--- config.mk ---
export PLATFORM = ihp-sg13g2
export DESIGN_NAME = serial_subtractor_flat
export DESIGN_NICKNAME = d
export VERILOG_FILES = /design/src/rtl/sub_pkg.sv /design/src/rtl/serial_subtractor_if.sv /design/src/rtl/fullsubtractor.sv /design/src/rtl/serial_subtractor.sv /design/src/flat_wrapper.sv
export SDC_FILE = /design/constraint.sdc
export NUM_CORES = 1
export LEC_CHECK = 0
export ABC_AREA = 1
export BUFFER_PORTS_ARGS = -buffer_cell sg13g2_buf_4
export CORE_MARGIN = 24
export CORE_UTILIZATION = 30
export DETAILED_ROUTE_END_ITERATION = 8
export GPL_ROUTABILITY_DRIVEN = 0
export PLACE_DENSITY = 0.59
export SLEW_MARGIN = 30
export SYNTH_ARGS = -nofsm -noshare
export SYNTH_HDL_FRONTEND = slang
export SYNTH_SLANG_ARGS = --single-unit
--- constraint.sdc ---
create_clock -name clk -period 1.7 [get_ports clk]
set_clock_uncertainty 0.1 [all_clocks]
set_input_delay 0.085 -clock clk [delete_from_list [all_inputs] [get_ports clk]]
set_output_delay 0.085 -clock clk [all_outputs]
set_load 0.01 [all_outputs]
--- src/rtl/sub_pkg.sv ---
// sub_pkg: shared types and constants for the bit-serial subtractor
//   sub_state_t        : control states IDLE / SHIFT / DONE (2-bit encoding)
//   SUB_WIDTH_DEFAULT  : default operand width
package sub_pkg;
    typedef enum logic [1:0] {IDLE, SHIFT, DONE} sub_state_t;
    localparam int SUB_WIDTH_DEFAULT = 4;
endpackage

--- src/rtl/serial_subtractor_if.sv ---
// serial_subtractor_if: start/done request bundle between requester and subtractor
//   master drives start, A, B, Bi; slave drives busy, done, D, Bo
interface serial_subtractor_if #(parameter int WIDTH = sub_pkg::SUB_WIDTH_DEFAULT);
    logic             start;
    logic [WIDTH-1:0] A;
    logic [WIDTH-1:0] B;
    logic             Bi;
    logic             busy;
    logic             done;
    logic [WIDTH-1:0] D;
    logic             Bo;
    modport master(output start, A, B, Bi, input busy, done, D, Bo);
    modport slave(input start, A, B, Bi, output busy, done, D, Bo);
endinterface

--- src/rtl/fullsubtractor.sv ---
// fullsubtractor: one-bit combinational subtractor cell
//   a, b, bi : minuend bit, subtrahend bit, borrow-in
//   d, bo    : difference bit, borrow-out
module fullsubtractor (
    output logic d,
    output logic bo,
    input  logic a,
    input  logic b,
    input  logic bi
);
    assign d  = a ^ b ^ bi;
    assign bo = (~a & b) | (~(a ^ b) & bi);
endmodule

--- src/rtl/serial_subtractor.sv ---
// serial_subtractor: bit-serial D = A - B - Bi, LSB first, one bit per clock
//   clk, rst : clock, synchronous active-high reset
//   bus      : slave side of the start/done bundle (start, A, B, Bi -> busy, done, D, Bo)
module serial_subtractor
    import sub_pkg::*;
#(
    parameter int WIDTH = SUB_WIDTH_DEFAULT
) (
    input logic            clk,
    input logic            rst,
    serial_subtractor_if.slave bus
);
    localparam int CW = $clog2(WIDTH);
    localparam logic [CW-1:0] LAST = CW'(WIDTH - 1);
    sub_state_t       state, nxt;
    logic [WIDTH-1:0] a_sr, b_sr, diff_sr, d_q;
    logic [CW-1:0]    cnt;
    logic             bor, bo_q, d_bit, bo_bit, last;
    fullsubtractor u_fs (.d(d_bit), .bo(bo_bit), .a(a_sr[0]), .b(b_sr[0]), .bi(bor));
    assign last = cnt == LAST;
    always_ff @(posedge clk)
        state <= rst ? IDLE : nxt;
    always_comb
        nxt = state == IDLE  ? (bus.start ? SHIFT : IDLE) :
              state == SHIFT ? (last ? DONE : SHIFT) : IDLE;
    always_ff @(posedge clk) begin
        if (rst) begin
            a_sr    <= '0;
            b_sr    <= '0;
            diff_sr <= '0;
            d_q     <= '0;
            cnt     <= '0;
            bor     <= 1'b0;
            bo_q    <= 1'b0;
        end else if (state == IDLE && bus.start) begin
            a_sr    <= bus.A;
            b_sr    <= bus.B;
            bor     <= bus.Bi;
            diff_sr <= '0;
            cnt     <= '0;
        end else if (state == SHIFT) begin
            a_sr    <= a_sr >> 1;
            b_sr    <= b_sr >> 1;
            diff_sr <= {d_bit, diff_sr[WIDTH-1:1]};
            bor     <= bo_bit;
            // wrap to 0 on the last bit so the counter never passes WIDTH-1
            cnt     <= last ? '0 : cnt + 1'b1;
            if (last) begin
                d_q  <= {d_bit, diff_sr[WIDTH-1:1]};
                bo_q <= bo_bit;
            end
        end
    end
    assign bus.busy = state == SHIFT;
    assign bus.done = state == DONE;
    assign bus.D    = d_q;
    assign bus.Bo   = bo_q;
endmodule

--- src/flat_wrapper.sv ---
// flat-port wrapper written by rule: the top's interface ports become plain ports
module serial_subtractor_flat import sub_pkg::*;
#(
    parameter int WIDTH = SUB_WIDTH_DEFAULT
)
  (clk, rst, bus_start, bus_A, bus_B, bus_Bi, bus_busy, bus_done, bus_D, bus_Bo);
  serial_subtractor_if #(.WIDTH(WIDTH)) bus_i ();
  input logic clk;
  input logic rst;
  input wire logic [$bits(bus_i.start)-1:0] bus_start;
  input wire logic [$bits(bus_i.A)-1:0] bus_A;
  input wire logic [$bits(bus_i.B)-1:0] bus_B;
  input wire logic [$bits(bus_i.Bi)-1:0] bus_Bi;
  output wire logic [$bits(bus_i.busy)-1:0] bus_busy;
  output wire logic [$bits(bus_i.done)-1:0] bus_done;
  output wire logic [$bits(bus_i.D)-1:0] bus_D;
  output wire logic [$bits(bus_i.Bo)-1:0] bus_Bo;
  assign bus_i.start = bus_start;
  assign bus_i.A = bus_A;
  assign bus_i.B = bus_B;
  assign bus_i.Bi = bus_Bi;
  assign bus_busy = bus_i.busy;
  assign bus_done = bus_i.done;
  assign bus_D = bus_i.D;
  assign bus_Bo = bus_i.Bo;
  serial_subtractor #(.WIDTH(WIDTH)) u_core (.clk(clk), .rst(rst), .bus(bus_i));
endmodule
==> Word level (Yosys, flattened, before mapping) <==
Cells that the tools add are included.
{ "word_totals": {"out_inout_bits": 7, "wordCells": 36, "inputBits": 12, "register_bits": 22} }
{ "classes": {"n_mux": 11, "reduce_logical": 5, "add_sub_neg": 1, "eq_ne": 3, "bitwise": 8} }
{ "op_table": {"columns": ["operator", "n"], "rows": [
  ["$mux W4", 4],
  ["$mux W2", 4],
  ["$eq A2 B2 Y1 const B", 2],
  ["$mux W1", 3],
  ["$not A1 Y1", 3],
  ["$reduce_and A3 Y1", 1],
  ["$add A2 B1 Y2 const B", 1],
  ["$and A1 B1 Y1", 2],
  ["$eq A2 B1 Y1 const B", 1],
  ["$logic_not A2 Y1", 1],
  ["$reduce_bool A2 Y1", 1],
  ["$reduce_or A2 Y1", 1],
  ["$xor A1 B1 Y1", 2],
  ["$logic_and A1 B1 Y1", 1],
  ["$or A1 B1 Y1", 1]
]} }

==> Logic depth before layout (Yosys ltp) <==
Gate-level depths: netlist of the first run.
{ "depth": {"ltp_word": 6, "ltp_mapped": 7, "mapped_depth_nobuf": 7} }

==> By module <==
From an unflattened synthesis of the first run, not the netlist that was laid out.
{ "hier_totals": {"hier_cells": 130, "area_unflattened_um2": 1934.2} }
{ "by_module_without_submodules": {"columns": ["mod", "seq_area_each_um2", "cells_per_inst", "instances", "area_each_um2"], "rows": [
  ["serial_subtractor", 1028.8, 119, 1, 1845.2],
  ["fullsubtractor", 0.0, 11, 1, 88.9]
]} }

==> Least setup slack after synthesis of the first run <==
OpenSTA, ideal clock, no wires.
{ "synth_timing": {"path_kind": "register to register", "from": "register u_core.state[1]", "to": "register u_core.bo_q, in the netlist u_core.bus.Bo", "path_stages_with_launch": 7, "setup_slack_ns": 0.862, "period_less_slack_ns": 0.838, "t_arrival_ns": 0.615, "setup_ns": 0.123, "required_time_ns": 1.477, "n_path_buf": 1, "cell_sequence": "dfrbpq_1 > inv_8 > nand2_2 > nor2_2 > buf_8 > o21ai_1 > a21oi_1"} }
{ "synth_between": {"elab_chain_len": 4, "word_cells_on_any_way": 5, "cone_classes": "1 x eq/ne; 1 x bitwise; 3 x reduce/logical"} }
{ "synth_lines": {"columns": ["item", "line", "rtl"], "rows": [
  ["start: declaration", "serial_subtractor.sv:15", "sub_state_t state, nxt;"],
  ["start signal: assignment", "serial_subtractor.sv:22", "state <= rst ? IDLE : nxt;"],
  ["$logic_not A2 Y1", "serial_subtractor.sv:35", "end else if (state == IDLE && bus.start) begin"],
  ["$logic_and A1 B1 Y1", "serial_subtractor.sv:35", null],
  ["$not A1 Y1 (no source line)", null, null],
  ["$reduce_and A3 Y1 (no source line) (*)", null, null],
  ["end signal: assignment", "serial_subtractor.sv:50", "bo_q <= bo_bit;"],
  ["end: declaration", "serial_subtractor.sv:18", "logic bor, bo_q, d_bit, bo_bit, last;"]
]} }
Mark *: on every way between the ends. The rest lies on a longest branch, timed or not.
A chain may end at the register's enable or synchronous reset.

==> Final worst setup path of the first run <==
{ "layout_timing": {"from": "input port rst", "to": "register u_core.cnt[1]"} }
{ "layout_between": {"elab_chain_len": 1} }
{ "layout_lines": {"columns": ["item", "line", "rtl"], "rows": [
  ["start: declaration", "flat_wrapper.sv:9", "input logic rst;"],
  ["$reduce_or A2 Y1 (no source line)", null, null],
  ["end signal: assignment", "serial_subtractor.sv:47", "cnt <= last ? '0 : cnt + 1'b1;"],
  ["end: declaration", "serial_subtractor.sv:17", "logic [CW-1:0] cnt;"]
]} }
Every way passes these cells.

==> metrics.log, run 1 <==
[metrics] I/O pins: 19
[metrics] post-cts resize count: 0
[metrics] core occupancy in the finished layout: between 40% and 50%
[metrics] final critical path time including I/O delays and setup: between 1 and 1.5 ns
[metrics] first-pass GRT wire length: 5.67 mm
[metrics] cell at the slowest stage of the critical path: dlygate4sd3_1
[metrics] category of the critical setup timing path: in -> reg
[metrics] WL Metal4: roughly 29 µm
[metrics] final setup TNS: 0 ns
[metrics] die area: 0.0166 mm²
[metrics] Max Clk Rate: 0.886 GHz
[metrics] Metal2 layer wirelength in the final routing: just over 2 mm
[metrics] final hold slack: 0.0443 ns
[metrics] main combinational cell family by area after synthesis: simple AND/OR/NAND/NOR gates
[metrics] Detailed Route Iter0 Violations: 32
[metrics] CTS tree: done
[metrics] post-synthesis simple-gate area fraction: 26.0%
[metrics] total number of yosys warnings: 1
[metrics] flops & latches, synth: 21
[metrics] Critical Path Sink Type: register
[metrics] CTS Buf Count: 5
[metrics] Clock H-tree levels: 2
[metrics] max-slew headroom at the worst pin: about 86%
[metrics] average size of a mapped cell: around 14 µm²
[metrics] max-fanout violation count: 0
[metrics] length of routed Metal3 wiring: roughly 1.4 mm
[metrics] final total power: a little over 0.001 W
[metrics] Layout Nets: just under 200
[metrics] largest fanout of any net on the critical path: 7
[metrics] initial antenna violation count: 0
[metrics] Gate Count Post-Synth: 135
[metrics] Skew-Pair Late Insertion Delay: 0.19 ns
[metrics] number of antenna repair diodes: 0
[metrics] Overflow after GRT: 0
[metrics] overall die height: 129 µm
[metrics] starting density of the core: between 30% and 40%
[metrics] vias per cell: 4.92
[metrics] Pleak: 233 nW
[metrics] number of detailed-routing iterations run before antenna repair: 4
[metrics] result of the run: completed
[metrics] highest metal layer used by the detailed router: Metal4
[metrics] number of max-slew violations in the final report: 0
[metrics] layout cell share with drive strength beyond 1: 14.7%
[metrics] clk root buf: buf_4
[metrics] Tcrit/Tclk final: between 60% and 70%
[metrics] final routed wirelength across all metal layers: between 3 and 4 mm
[metrics] DRC violations left: 0
[metrics] max-cap check violation count: 0
[metrics] global router's overall resource usage: ~3.2%
[metrics] Final setup viols: 0
[metrics] number of distinct standard cells referenced by the synthesized netlist: 20
[metrics] number of buffers between clock root and the deepest sink: 2
[metrics] Die X: about 130 µm
[metrics] share of synthesized area occupied by flip-flops and latches: between 50% and 60%
[metrics] number of fill cells: roughly 410
[metrics] cell-by-cell trace of the critical path: dlygate4sd3_1 -> buf_4 -> inv_1 -> buf_1 -> nand2_1 -> nor3_1
[metrics] setup repair after global routing missed its margin: false
[metrics] via count: approximately 900
[metrics] Clock Sinks: 21
[metrics] fraction of synthesized area in multiplexers: 0%
[metrics] power per unit of standard cell area: around 420 mW/mm²
[metrics] post-synthesis xor/xnor area fraction: less than 1%
[metrics] complex-gate fraction of the synthesized area: 11.8%
[metrics] final hold violation count: 0
[metrics] number of global-route vias before repair: ~940
[metrics] Syn Std Cell Area: 0.00196 mm²
[metrics] transition time of the tightest slew-check pin: between 0.3 and 0.4 ns
[metrics] WL per Instance: around 19 µm
[metrics] count of standard-cell rows: 20
[metrics] maximum number of pins on one net before global-route repair: 9
[metrics] register clock-pin slew on the reported worst setup and hold paths: 0.05 ns
[metrics] hpwl dp: about 2.8 mm
[metrics] CP Launch Type: primary input
[metrics] longest individual stage delay on the worst path: 0.36 ns
[metrics] Peak VDD IR: ~5.1 mV
[metrics] port bufs: 18
[metrics] area of the placeable core: 0.00610 mm²
[metrics] area delta synth->final: 26.4%
[metrics] count of inserted tapcells: 0
[metrics] critical path data required time: around 1.7 ns
[metrics] remaining antenna violation count after routing: 0
[metrics] type of the worst min-delay path: in -> reg
[metrics] arrival time of data at the critical path endpoint: ~1.1 ns
-- layout make-up --
type                       instances  area (µm²)  share of cell area [%]
clock buffer                       5        72.6                    2.93
tie                               21         152                    6.16
inverter                          18         111                    4.48
timing repair buffer              25         339                    13.7
sequential                        21        1030                    41.6
clock inverter                     3        16.3                   0.660
multi-input combinational         91         753                    30.4
-- report_power, final --
| group | switching, W | total (W) | internal, W |
|---|---|---|---|
| Combinational | 0.0000590 | 0.000106 | 0.0000467 |
| Sequential | 0.00000876 | 0.000705 | 0.000696 |
| Clock | 0.000115 | 0.000229 | 0.000114 |
| Total | 0.000183 | 0.00104 | 0.000856 |
-- synthesized netlist by cell type --
master | number | area, µm²
buf_8 | 1 | 23.6
nor3_1 | 1 | 9.07
a21oi_1 | 16 | 145
tiehi | 1 | 7.26
nor2_2 | 1 | 10.9
nor2_1 | 10 | 72.6
nor2b_2 | 1 | 12.7
inv_8 | 1 | 18.1
o21ai_1 | 7 | 63.5
buf_2 | 2 | 18.1
nand2b_1 | 6 | 54.4
nand2_1 | 39 | 283
a22oi_1 | 2 | 21.7
nand2_2 | 1 | 10.9
nor2b_1 | 3 | 27.2
dfrbpq_1 | 21 | 1030
inv_1 | 17 | 92.5
buf_4 | 1 | 14.5
xor2_1 | 1 | 14.5
nand3_1 | 3 | 27.2
-- routing by layer --
| layer | track usage (%) | up-vias |
|---|---|---|
| Metal1 | - | 516 |
| Metal2 | 8.53 | 380 |
| Metal3 | 4.61 | 10 |
| Metal4 | 0 | 0 |
| Metal5 | 0 | - |
-- placed cells by master (no fill, tap or decap), types with 2 or more instances in the layout --
master / instances
nand2_1: 39
buf_4: 23
dfrbpq_1: 21
tiehi: 21
inv_1: 20
a21oi_1: 16
nor2_1: 10
o21ai_1: 7
nand2b_1: 6
buf_1: 4
nand3_1: 3
nor2b_1: 3
dlygate4sd3_1: 3
a22oi_1: 2
-- flip-flops by register name (all words and copies together), names as in the netlist --
| signal | count |
|---|---|
| u_core.cnt | 2 |
| u_core.bor | 1 |
| u_core.state | 2 |
| u_core.a_sr | 4 |
| u_core.bus.D | 4 |
| u_core.bus.Bo | 1 |
| u_core.b_sr | 4 |
| u_core.diff_sr | 3 |
-- logic make-up (layout without fill, tap and decap cells) --
logic type | after synthesis | in the layout
AOI/OAI and AO/OA | 25 | 25
other | 1 | 21
and+or+nand+nor | 65 | 65
buffers and inverters | 22 | 51
DFF | 21 | 21
xor gates and xnor gates | 1 | 1
-- final timing paths --
path / from / endpoint / slack [ns] / cells past startpoint
worst min register to register: u_core.cnt[1]$_SDFFE_PP0P_ / u_core.cnt[1]$_SDFFE_PP0P_ / 0.19 / 2
worst max-delay path: rst / u_core.cnt[1]$_SDFFE_PP0P_ / 0.57 / 6
worst min-delay path: bus_A[1] / u_core.a_sr[1]$_SDFFE_PP0P_ / 0.04 / 4
worst max register to register: u_core.state[1]$_SDFF_PP0_ / u_core.bus.D[3]$_SDFFE_PP0P_ / 0.60 / 7
-- worst max-delay path, delay by kind of cell --
| family | cells | cell delay, ns |
|---|---|---|
| buf+inv | 4 | 0.75 |
| simple gates | 2 | 0.25 |
-- stage by stage --
| stage | worst slack, ns | cell area, µm² | instances |
|---|---|---|---|
| after floorplan | 0.862 | 2100 | 155 |
| after global placement | 0.599 | 2340 | 173 |
| after detailed placement | 0.590 | 2340 | 173 |
| after CTS | 0.551 | 2470 | 184 |
| after global routing | 0.459 | 2470 | 184 |
| final | 0.571 | 2470 | 184 |
-- what timing repair did --
item | in CTS | in global routing
setup buffers | 0 | 0
endpoints found under the hold margin | 4 | 0
hold buffers | 3 | 0
Note: power is estimated with default switching activity, not from simulation.
==> run 2, diff against run 1 <==
PLACE_DENSITY = 0.61   (was 0.59)
clock period = 1 ns   (was 1.7 ns; I/O delays follow)
==> run 2 against run 1 <==
Clock power rose by 68%. Critical path depth did not move. Critical path type is now reg -> reg. Die area did not move. Cell count increased by 5.4%. Clock-buffer cell count stayed put. Global-route usage is essentially flat. Combinational power increased by 85%. Sequential power increased by 70%. Design area grew 4.9%. Core utilization rose by 2.0 points. First-iteration DRC count rose by 31%. Via count up 5.5%.
==> metrics.log, run 2 (synthesis results as in run 1) <==
[metrics] final critical path time including I/O delays and setup: ~0.94 ns
[metrics] initial antenna violation count: 0 (unchanged)
[metrics] max-fanout violation count: 0 (unchanged)
[metrics] overall die height: 129 µm (unchanged)
[metrics] Detailed Route Iter0 Violations: 42 (+31%)
[metrics] startpoint of the worst setup timing path: u_core.state[1]$_SDFF_PP0_
[metrics] number of global-route vias before repair: 917 (-2.9%)
[metrics] minimum setup slack after placement: 0.0357 ns (-0.555 ns)
[metrics] Tcrit/Tclk final: a little over nine tenths
[metrics] Clock H-tree levels: 2 (unchanged)
[metrics] first-pass GRT wire length: 5.50 mm (-2.9%)
[metrics] via count: 956 (+5.5%)
[metrics] startpoint of the worst-slack reg-to-reg timing path: u_core.state[1]$_SDFF_PP0_
[metrics] result of the run: completed
[metrics] Layout Nets: 205 (+5.1%)
[metrics] register clock-pin slew on the reported worst setup and hold paths: 0.04 ns (about the same)
[metrics] WL per Instance: 18.0 µm (-3.9%)
[metrics] final routed wirelength across all metal layers: 3.50 mm (+1.3%)
[metrics] vias per cell: 4.93 (about the same)
[metrics] CTS Buf Count: 5 (unchanged)
[metrics] CP Launch Type: register
[metrics] starting density of the core: 32.1% (unchanged)
[metrics] maximum number of pins on one net before global-route repair: 9 (unchanged)
[metrics] largest fanout of any net on the critical path: 6 (-1)
[metrics] number of fill cells: 405 (-1.5%)
[metrics] global router's overall resource usage: 3.17% (+0.0062 points)
[metrics] worst-case reg-to-reg path depth: 6 (-1)
[metrics] core occupancy in the finished layout: 42.6% (+2.0 points)
[metrics] number of antenna repair diodes: 0 (unchanged)
[metrics] die area: 0.0166 mm² (unchanged)
[metrics] Peak VDD IR: 11.4 mV (+120%)
[metrics] type of the worst min-delay path: in -> reg
[metrics] hpwl dp: 2.70 mm (-3.2%)
[metrics] final hold slack: 0.00886 ns (-0.0355 ns)
[metrics] critical path data required time: 0.97 ns (-0.69 ns)
[metrics] cell depth of the worst hold path: 3 (-1)
[metrics] final hold violation count: 0 (unchanged)
[metrics] arrival time of data at the critical path endpoint: 0.91 ns (-0.18 ns)
[metrics] area delta synth->final: 32.7%
[metrics] most common cell after layout, fill and taps aside: nand2_1
[metrics] clk root buf: buf_4
[metrics] number of buffers between clock root and the deepest sink: 2 (unchanged)
[metrics] post-layout worst setup margin: 0.0563 ns (-0.515 ns)
[metrics] Pleak: 226 nW (-3.1%)
[metrics] Worst Min Path Start: bus_start
[metrics] category of the critical setup timing path: reg -> reg
[metrics] Die X: 129 µm (unchanged)
[metrics] area of the placeable core: 0.00610 mm² (unchanged)
[metrics] Critical Path Sink Type: register
[metrics] DRC violations left: 0 (unchanged)
[metrics] I/O pins: 19 (unchanged)
[metrics] number of detailed-routing iterations run before antenna repair: 4 (unchanged)
[metrics] Skew-Pair Late Insertion Delay: 0.19 ns (about the same)
[metrics] CTS tree: done
[metrics] Overflow after GRT: 0 (unchanged)
[metrics] max-slew headroom at the worst pin: 93.5% (+7.6 points)
[metrics] R2R setup slack: 0.06 ns (-0.54 ns)
[metrics] Finished Layout Cells: 194 (+5.4%)
[metrics] max-cap check violation count: 0 (unchanged)
[metrics] number of max-slew violations in the final report: 0 (unchanged)
[metrics] count of inserted tapcells: 0 (unchanged)
[metrics] power per unit of standard cell area: 686 mW/mm² (+63%)
[metrics] worst reg2reg endpoint: u_core.bus.D[1]$_SDFFE_PP0P_
[metrics] Final setup viols: 0 (unchanged)
[metrics] port bufs: 18 (unchanged)
[metrics] Max Clk Rate: ~1.1 GHz
[metrics] end point of the worst hold path: u_core.state[0]$_SDFF_PP0_
[metrics] count of standard-cell rows: 20 (unchanged)
[metrics] setup repair after global routing missed its margin: true
[metrics] Clock Sinks: 21 (unchanged)
[metrics] transition time of the tightest slew-check pin: 0.164 ns (-0.190 ns)
[metrics] remaining antenna violation count after routing: 0 (unchanged)
[metrics] commonest non-fill, non-tap cells in the layout: 39 x nand2_1, 23 x buf_4, 21 x tiehi, 20 x inv_1, 20 x dfrbpq_1
[metrics] Inst Count DP: 176 (+1.7%)
[metrics] layout cell share with drive strength beyond 1: 16.5% (+1.8 points)
-- run 2: cell types whose count changed in the layout (fill, tap and decap cells not counted), sizes merged --
cell | before | now
buf | 27 | 33
dlygate4sd3 | 3 | 7
-- run 2: worst max path at each step --
stage,to,slack [ns],cells after the start
finish,u_core.bus.D[1]$_SDFFE_PP0P_,0.06,6
detailed placement,u_core.bus.D[1]$_SDFFE_PP0P_,0.04,6
CTS,u_core.bus.D[1]$_SDFFE_PP0P_,0.01,6
global placement,u_core.bus.D[2]$_SDFFE_PP0P_,0.06,6
global route,u_core.bus.D[1]$_SDFFE_PP0P_,-0.02,6
floorplan,u_core.bus.Bo$_SDFFE_PP0P_,0.16,6
-- run 2: metrics by stage --
step | total power (W) | instance area [µm²] | setup TNS, ns
6_report | 0.00178 | 2590 | 0
5_1_grt | 0.00186 | 2590 | -0.0225
4_1_cts | 0.00179 | 2550 | 0
3_5_place_dp | 0.00138 | 2360 | 0
3_3_place_gp | 0.00138 | 2360 | 0
2_1_floorplan | 0.00133 | 2100 | 0
-- run 2: report_power, final --
part / switching [W] / internal (W) / total, W
Clock: 0.000191 / 0.000193 / 0.000385
Combinational: 0.000103 / 0.0000929 / 0.000196
Sequential: 0.0000137 / 0.00118 / 0.00120
-- run 2: what timing repair did --
item,CTS,global route
endpoints found under the hold margin,8,2
hold buffers,6,1
setup buffers,0,3
resized for setup,0,4
setup endpoints to repair,0,11
-- run 2: worst max-delay path, cell delays in order, from the launching register on --
cell and delay [ns]:
dfrbpq_1 0.22, inv_8 0.04, nand2_2 0.08, nor2_2 0.11
buf_2 0.13, o21ai_1 0.07, a21oi_1 0.07
-- run 2: final cells by class --
cell class | count | area, µm² | share of cell area [%]
Clock inverter | 3 | 16.3 | 0.629
Inverter | 18 | 111 | 4.27
Tie cell | 21 | 152 | 5.87
Clock buffer | 5 | 72.6 | 2.80
Timing Repair Buffer | 35 | 454 | 17.5
Multi-Input combinational cell | 91 | 758 | 29.2
Sequential cell | 21 | 1030 | 39.7
-- run 2: metal layers --
layer | part of all wire (%) | vias up | routed length [µm] | global-route usage (%)
Metal3 | 40 | 29 | 1400 | 4.87
Metal1 | - | 533 | - | -
Metal5 | 0 | - | 0 | 0
Metal2 | 54 | 394 | 1890 | 8.21
Metal4 | 5.8 | 0 | 202 | 0
==> run 3, diff against run 2 <==
CORE_MARGIN = unset   (was 24)
==> run 3 against run 2 <==
Flip-flop and latch count unchanged. Cell count fell by 2.1%. Register-to-register slack better by 0.02 ns. Largest power group unchanged. Total power fell by 0.97%.
==> metrics.log, run 3 (synthesis results as in run 1) <==
[metrics] number of global-route vias before repair: 916 (-0.11%)
[metrics] final hold slack: 0.00739 ns (-0.00147 ns)
[metrics] layout cell share with drive strength beyond 1: 16.8% (+0.35 points)
[metrics] final setup TNS: 0 ns (unchanged)
[metrics] area of the placeable core: 0.00606 mm² (-0.60%)
[metrics] Clock H-tree levels: 2 (unchanged)
[metrics] cell at the slowest stage of the critical path: dfrbpq_1
[metrics] remaining antenna violation count after routing: 0 (unchanged)
[metrics] commonest non-fill, non-tap cells in the layout: 38 x nand2_1, 24 x buf_4, 21 x dfrbpq_1, 21 x tiehi, 19 x inv_1
[metrics] Layout Nets: 201 (-2.0%)
[metrics] number of buffers between clock root and the deepest sink: 2 (unchanged)
[metrics] vias per cell: 4.65 (-5.6%)
[metrics] transition time of the tightest slew-check pin: 0.179 ns (+0.0153 ns)
[metrics] Tcrit/Tclk final: 92.3% (-2.1 points)
[metrics] area delta synth->final: 30.2%
[metrics] result of the run: completed
[metrics] Pleak: 230 nW (+1.5%)
[metrics] critical path data required time: 0.85 ns (-0.12 ns)
[metrics] final routed wirelength across all metal layers: 3.13 mm (-11%)
[metrics] CP Launch Type: register
[metrics] Final setup viols: 0 (unchanged)
[metrics] power per unit of standard cell area: 691 mW/mm² (+0.86%)
[metrics] category of the critical setup timing path: reg -> out
[metrics] number of antenna repair diodes: 0 (unchanged)
[metrics] final hold violation count: 0 (unchanged)
[metrics] count of inserted tapcells: 0 (unchanged)
[metrics] post-route design area: 0.00255 mm² (-1.8%)
[metrics] register clock-pin slew on the reported worst setup and hold paths: 0.04 ns (about the same)
[metrics] via count: 884 (-7.5%)
[metrics] port bufs: 18 (unchanged)
[metrics] max-slew headroom at the worst pin: 92.9% (-0.61 points)
[metrics] cell-by-cell trace of the critical path: inv_8 -> nand2_2 -> inv_1 -> buf_4
[metrics] Skew-Pair Late Insertion Delay: 0.19 ns (about the same)
[metrics] CTS Buf Count: 5 (unchanged)
[metrics] WP buf/inv: 3 (+1)
[metrics] area after detailed placement: 0.00237 mm² (+0.46%)
[metrics] Clock Sinks: 21 (unchanged)
[metrics] largest fanout of any net on the critical path: 6 (unchanged)
[metrics] Worst path top cell family by delay: buffers and inverters
[metrics] Overflow after GRT: 0 (unchanged)
[metrics] maximum number of pins on one net before global-route repair: 9 (unchanged)
[metrics] initial antenna violation count: 0 (unchanged)
[metrics] CTS tree: done
[metrics] length of routed Metal3 wiring: 1.38 mm (-1.6%)
[metrics] highest metal layer used by the detailed router: Metal4
[metrics] most common cell after layout, fill and taps aside: nand2_1
[metrics] overall die height: 116 µm (-10%)
[metrics] DRC violations left: 0 (unchanged)
[metrics] I/O pins: 19 (unchanged)
[metrics] type of the worst min-delay path: in -> reg
[metrics] global router's overall resource usage: 3.42% (+0.24 points)
[metrics] number of max-slew violations in the final report: 0 (unchanged)
[metrics] Die X: 116 µm (-10%)
[metrics] max-fanout violation count: 0 (unchanged)
[metrics] Metal2 layer wirelength in the final routing: 1.74 mm (-7.9%)
[metrics] hpwl dp: 2.55 mm (-5.4%)
[metrics] starting density of the core: 32.3% (+0.19 points)
[metrics] Peak VDD IR: 4.16 mV (-64%)
[metrics] number of detailed-routing iterations run before antenna repair: 3 (-1)
[metrics] final critical path time including I/O delays and setup: 0.923 ns (-0.0207 ns)
[metrics] max-cap check violation count: 0 (unchanged)
[metrics] Max Clk Rate: 1.08 GHz (+2.2%)
[metrics] clk root buf: buf_4
[metrics] count of standard-cell rows: 20 (unchanged)
[metrics] Critical Path Sink Type: primary output
[metrics] arrival time of data at the critical path endpoint: 0.77 ns (-0.14 ns)
[metrics] WL Metal4: 5 µm (-98%)
[metrics] Detailed Route Iter0 Violations: 35 (-17%)
[metrics] first-pass GRT wire length: 5.14 mm (-6.5%)
[metrics] longest individual stage delay on the worst path: 0.22 ns (about the same)
[metrics] die area: 0.0134 mm² (-19%)
[metrics] WL per Instance: 16.5 µm (-8.7%)
[run 3: worst min-delay path, delay by kind of cell]
family,cells,cell delay (ns)
AND/OR/NAND/NOR,2,0.11
AO/OA/AOI/OAI,1,0.05
buffers and inverters,1,0.06
[run 3: worst paths after layout]
path / from / endpoint / slack (ns) / cells after the start
setup / recovery: u_core.state[1]$_SDFF_PP0_ / bus_busy / 0.08 / 4
hold / removal: bus_B[0] / u_core.b_sr[0]$_SDFFE_PP0P_ / 0.007 / 4
setup reg to reg: u_core.state[0]$_SDFF_PP0_ / u_core.bor$_SDFFE_PP0P_ / 0.08 / 7
hold reg to reg: u_core.diff_sr[1]$_SDFFE_PP0P_ / u_core.bus.D[0]$_SDFFE_PP0P_ / 0.20 / 2
[run 3: report_power, final]
group          switching [W]  internal, W
combinational       0.000101    0.0000868
clock               0.000184     0.000193
sequential         0.0000130      0.00118
total               0.000298      0.00146
[run 3: layout make-up]
type	count	area, µm²
Clock buffer	5	72.6
Multi-Input combinational cell	91	757
Fill cell	395	3510
Clock inverter	3	16.3
Inverter	18	112
Timing Repair Buffer	31	408
Sequential cell	21	1030
Tie cell	21	152
[run 3: stage by stage]
stage	instances	power, W	util (%)	setup slack, ns
after detailed placement	175	0.00138	39.1	0.0662
after global routing	190	0.00184	42.0	-0.00495
final	190	0.00176	42.0	0.0770
after global placement	175	0.00138	39.1	0.0790
after floorplan	155	0.00133	-	0.162
after CTS	186	0.00177	41.4	0.0278
[run 3: timing repair]
item / 4_1_cts / 5_1_grt
setup endpoints to repair: 0 / 8
hold buffers: 3 / 0
hold endpoints to repair: 5 / 0
resized for setup: 0 / 3
setup buffers: 0 / 4
[run 3: per-layer routing]
metal,GRT usage (%),vias to the layer above
Metal2,8.61,360
Metal5,0,-
Metal4,0,0
Metal1,-,522
Metal3,5.45,2
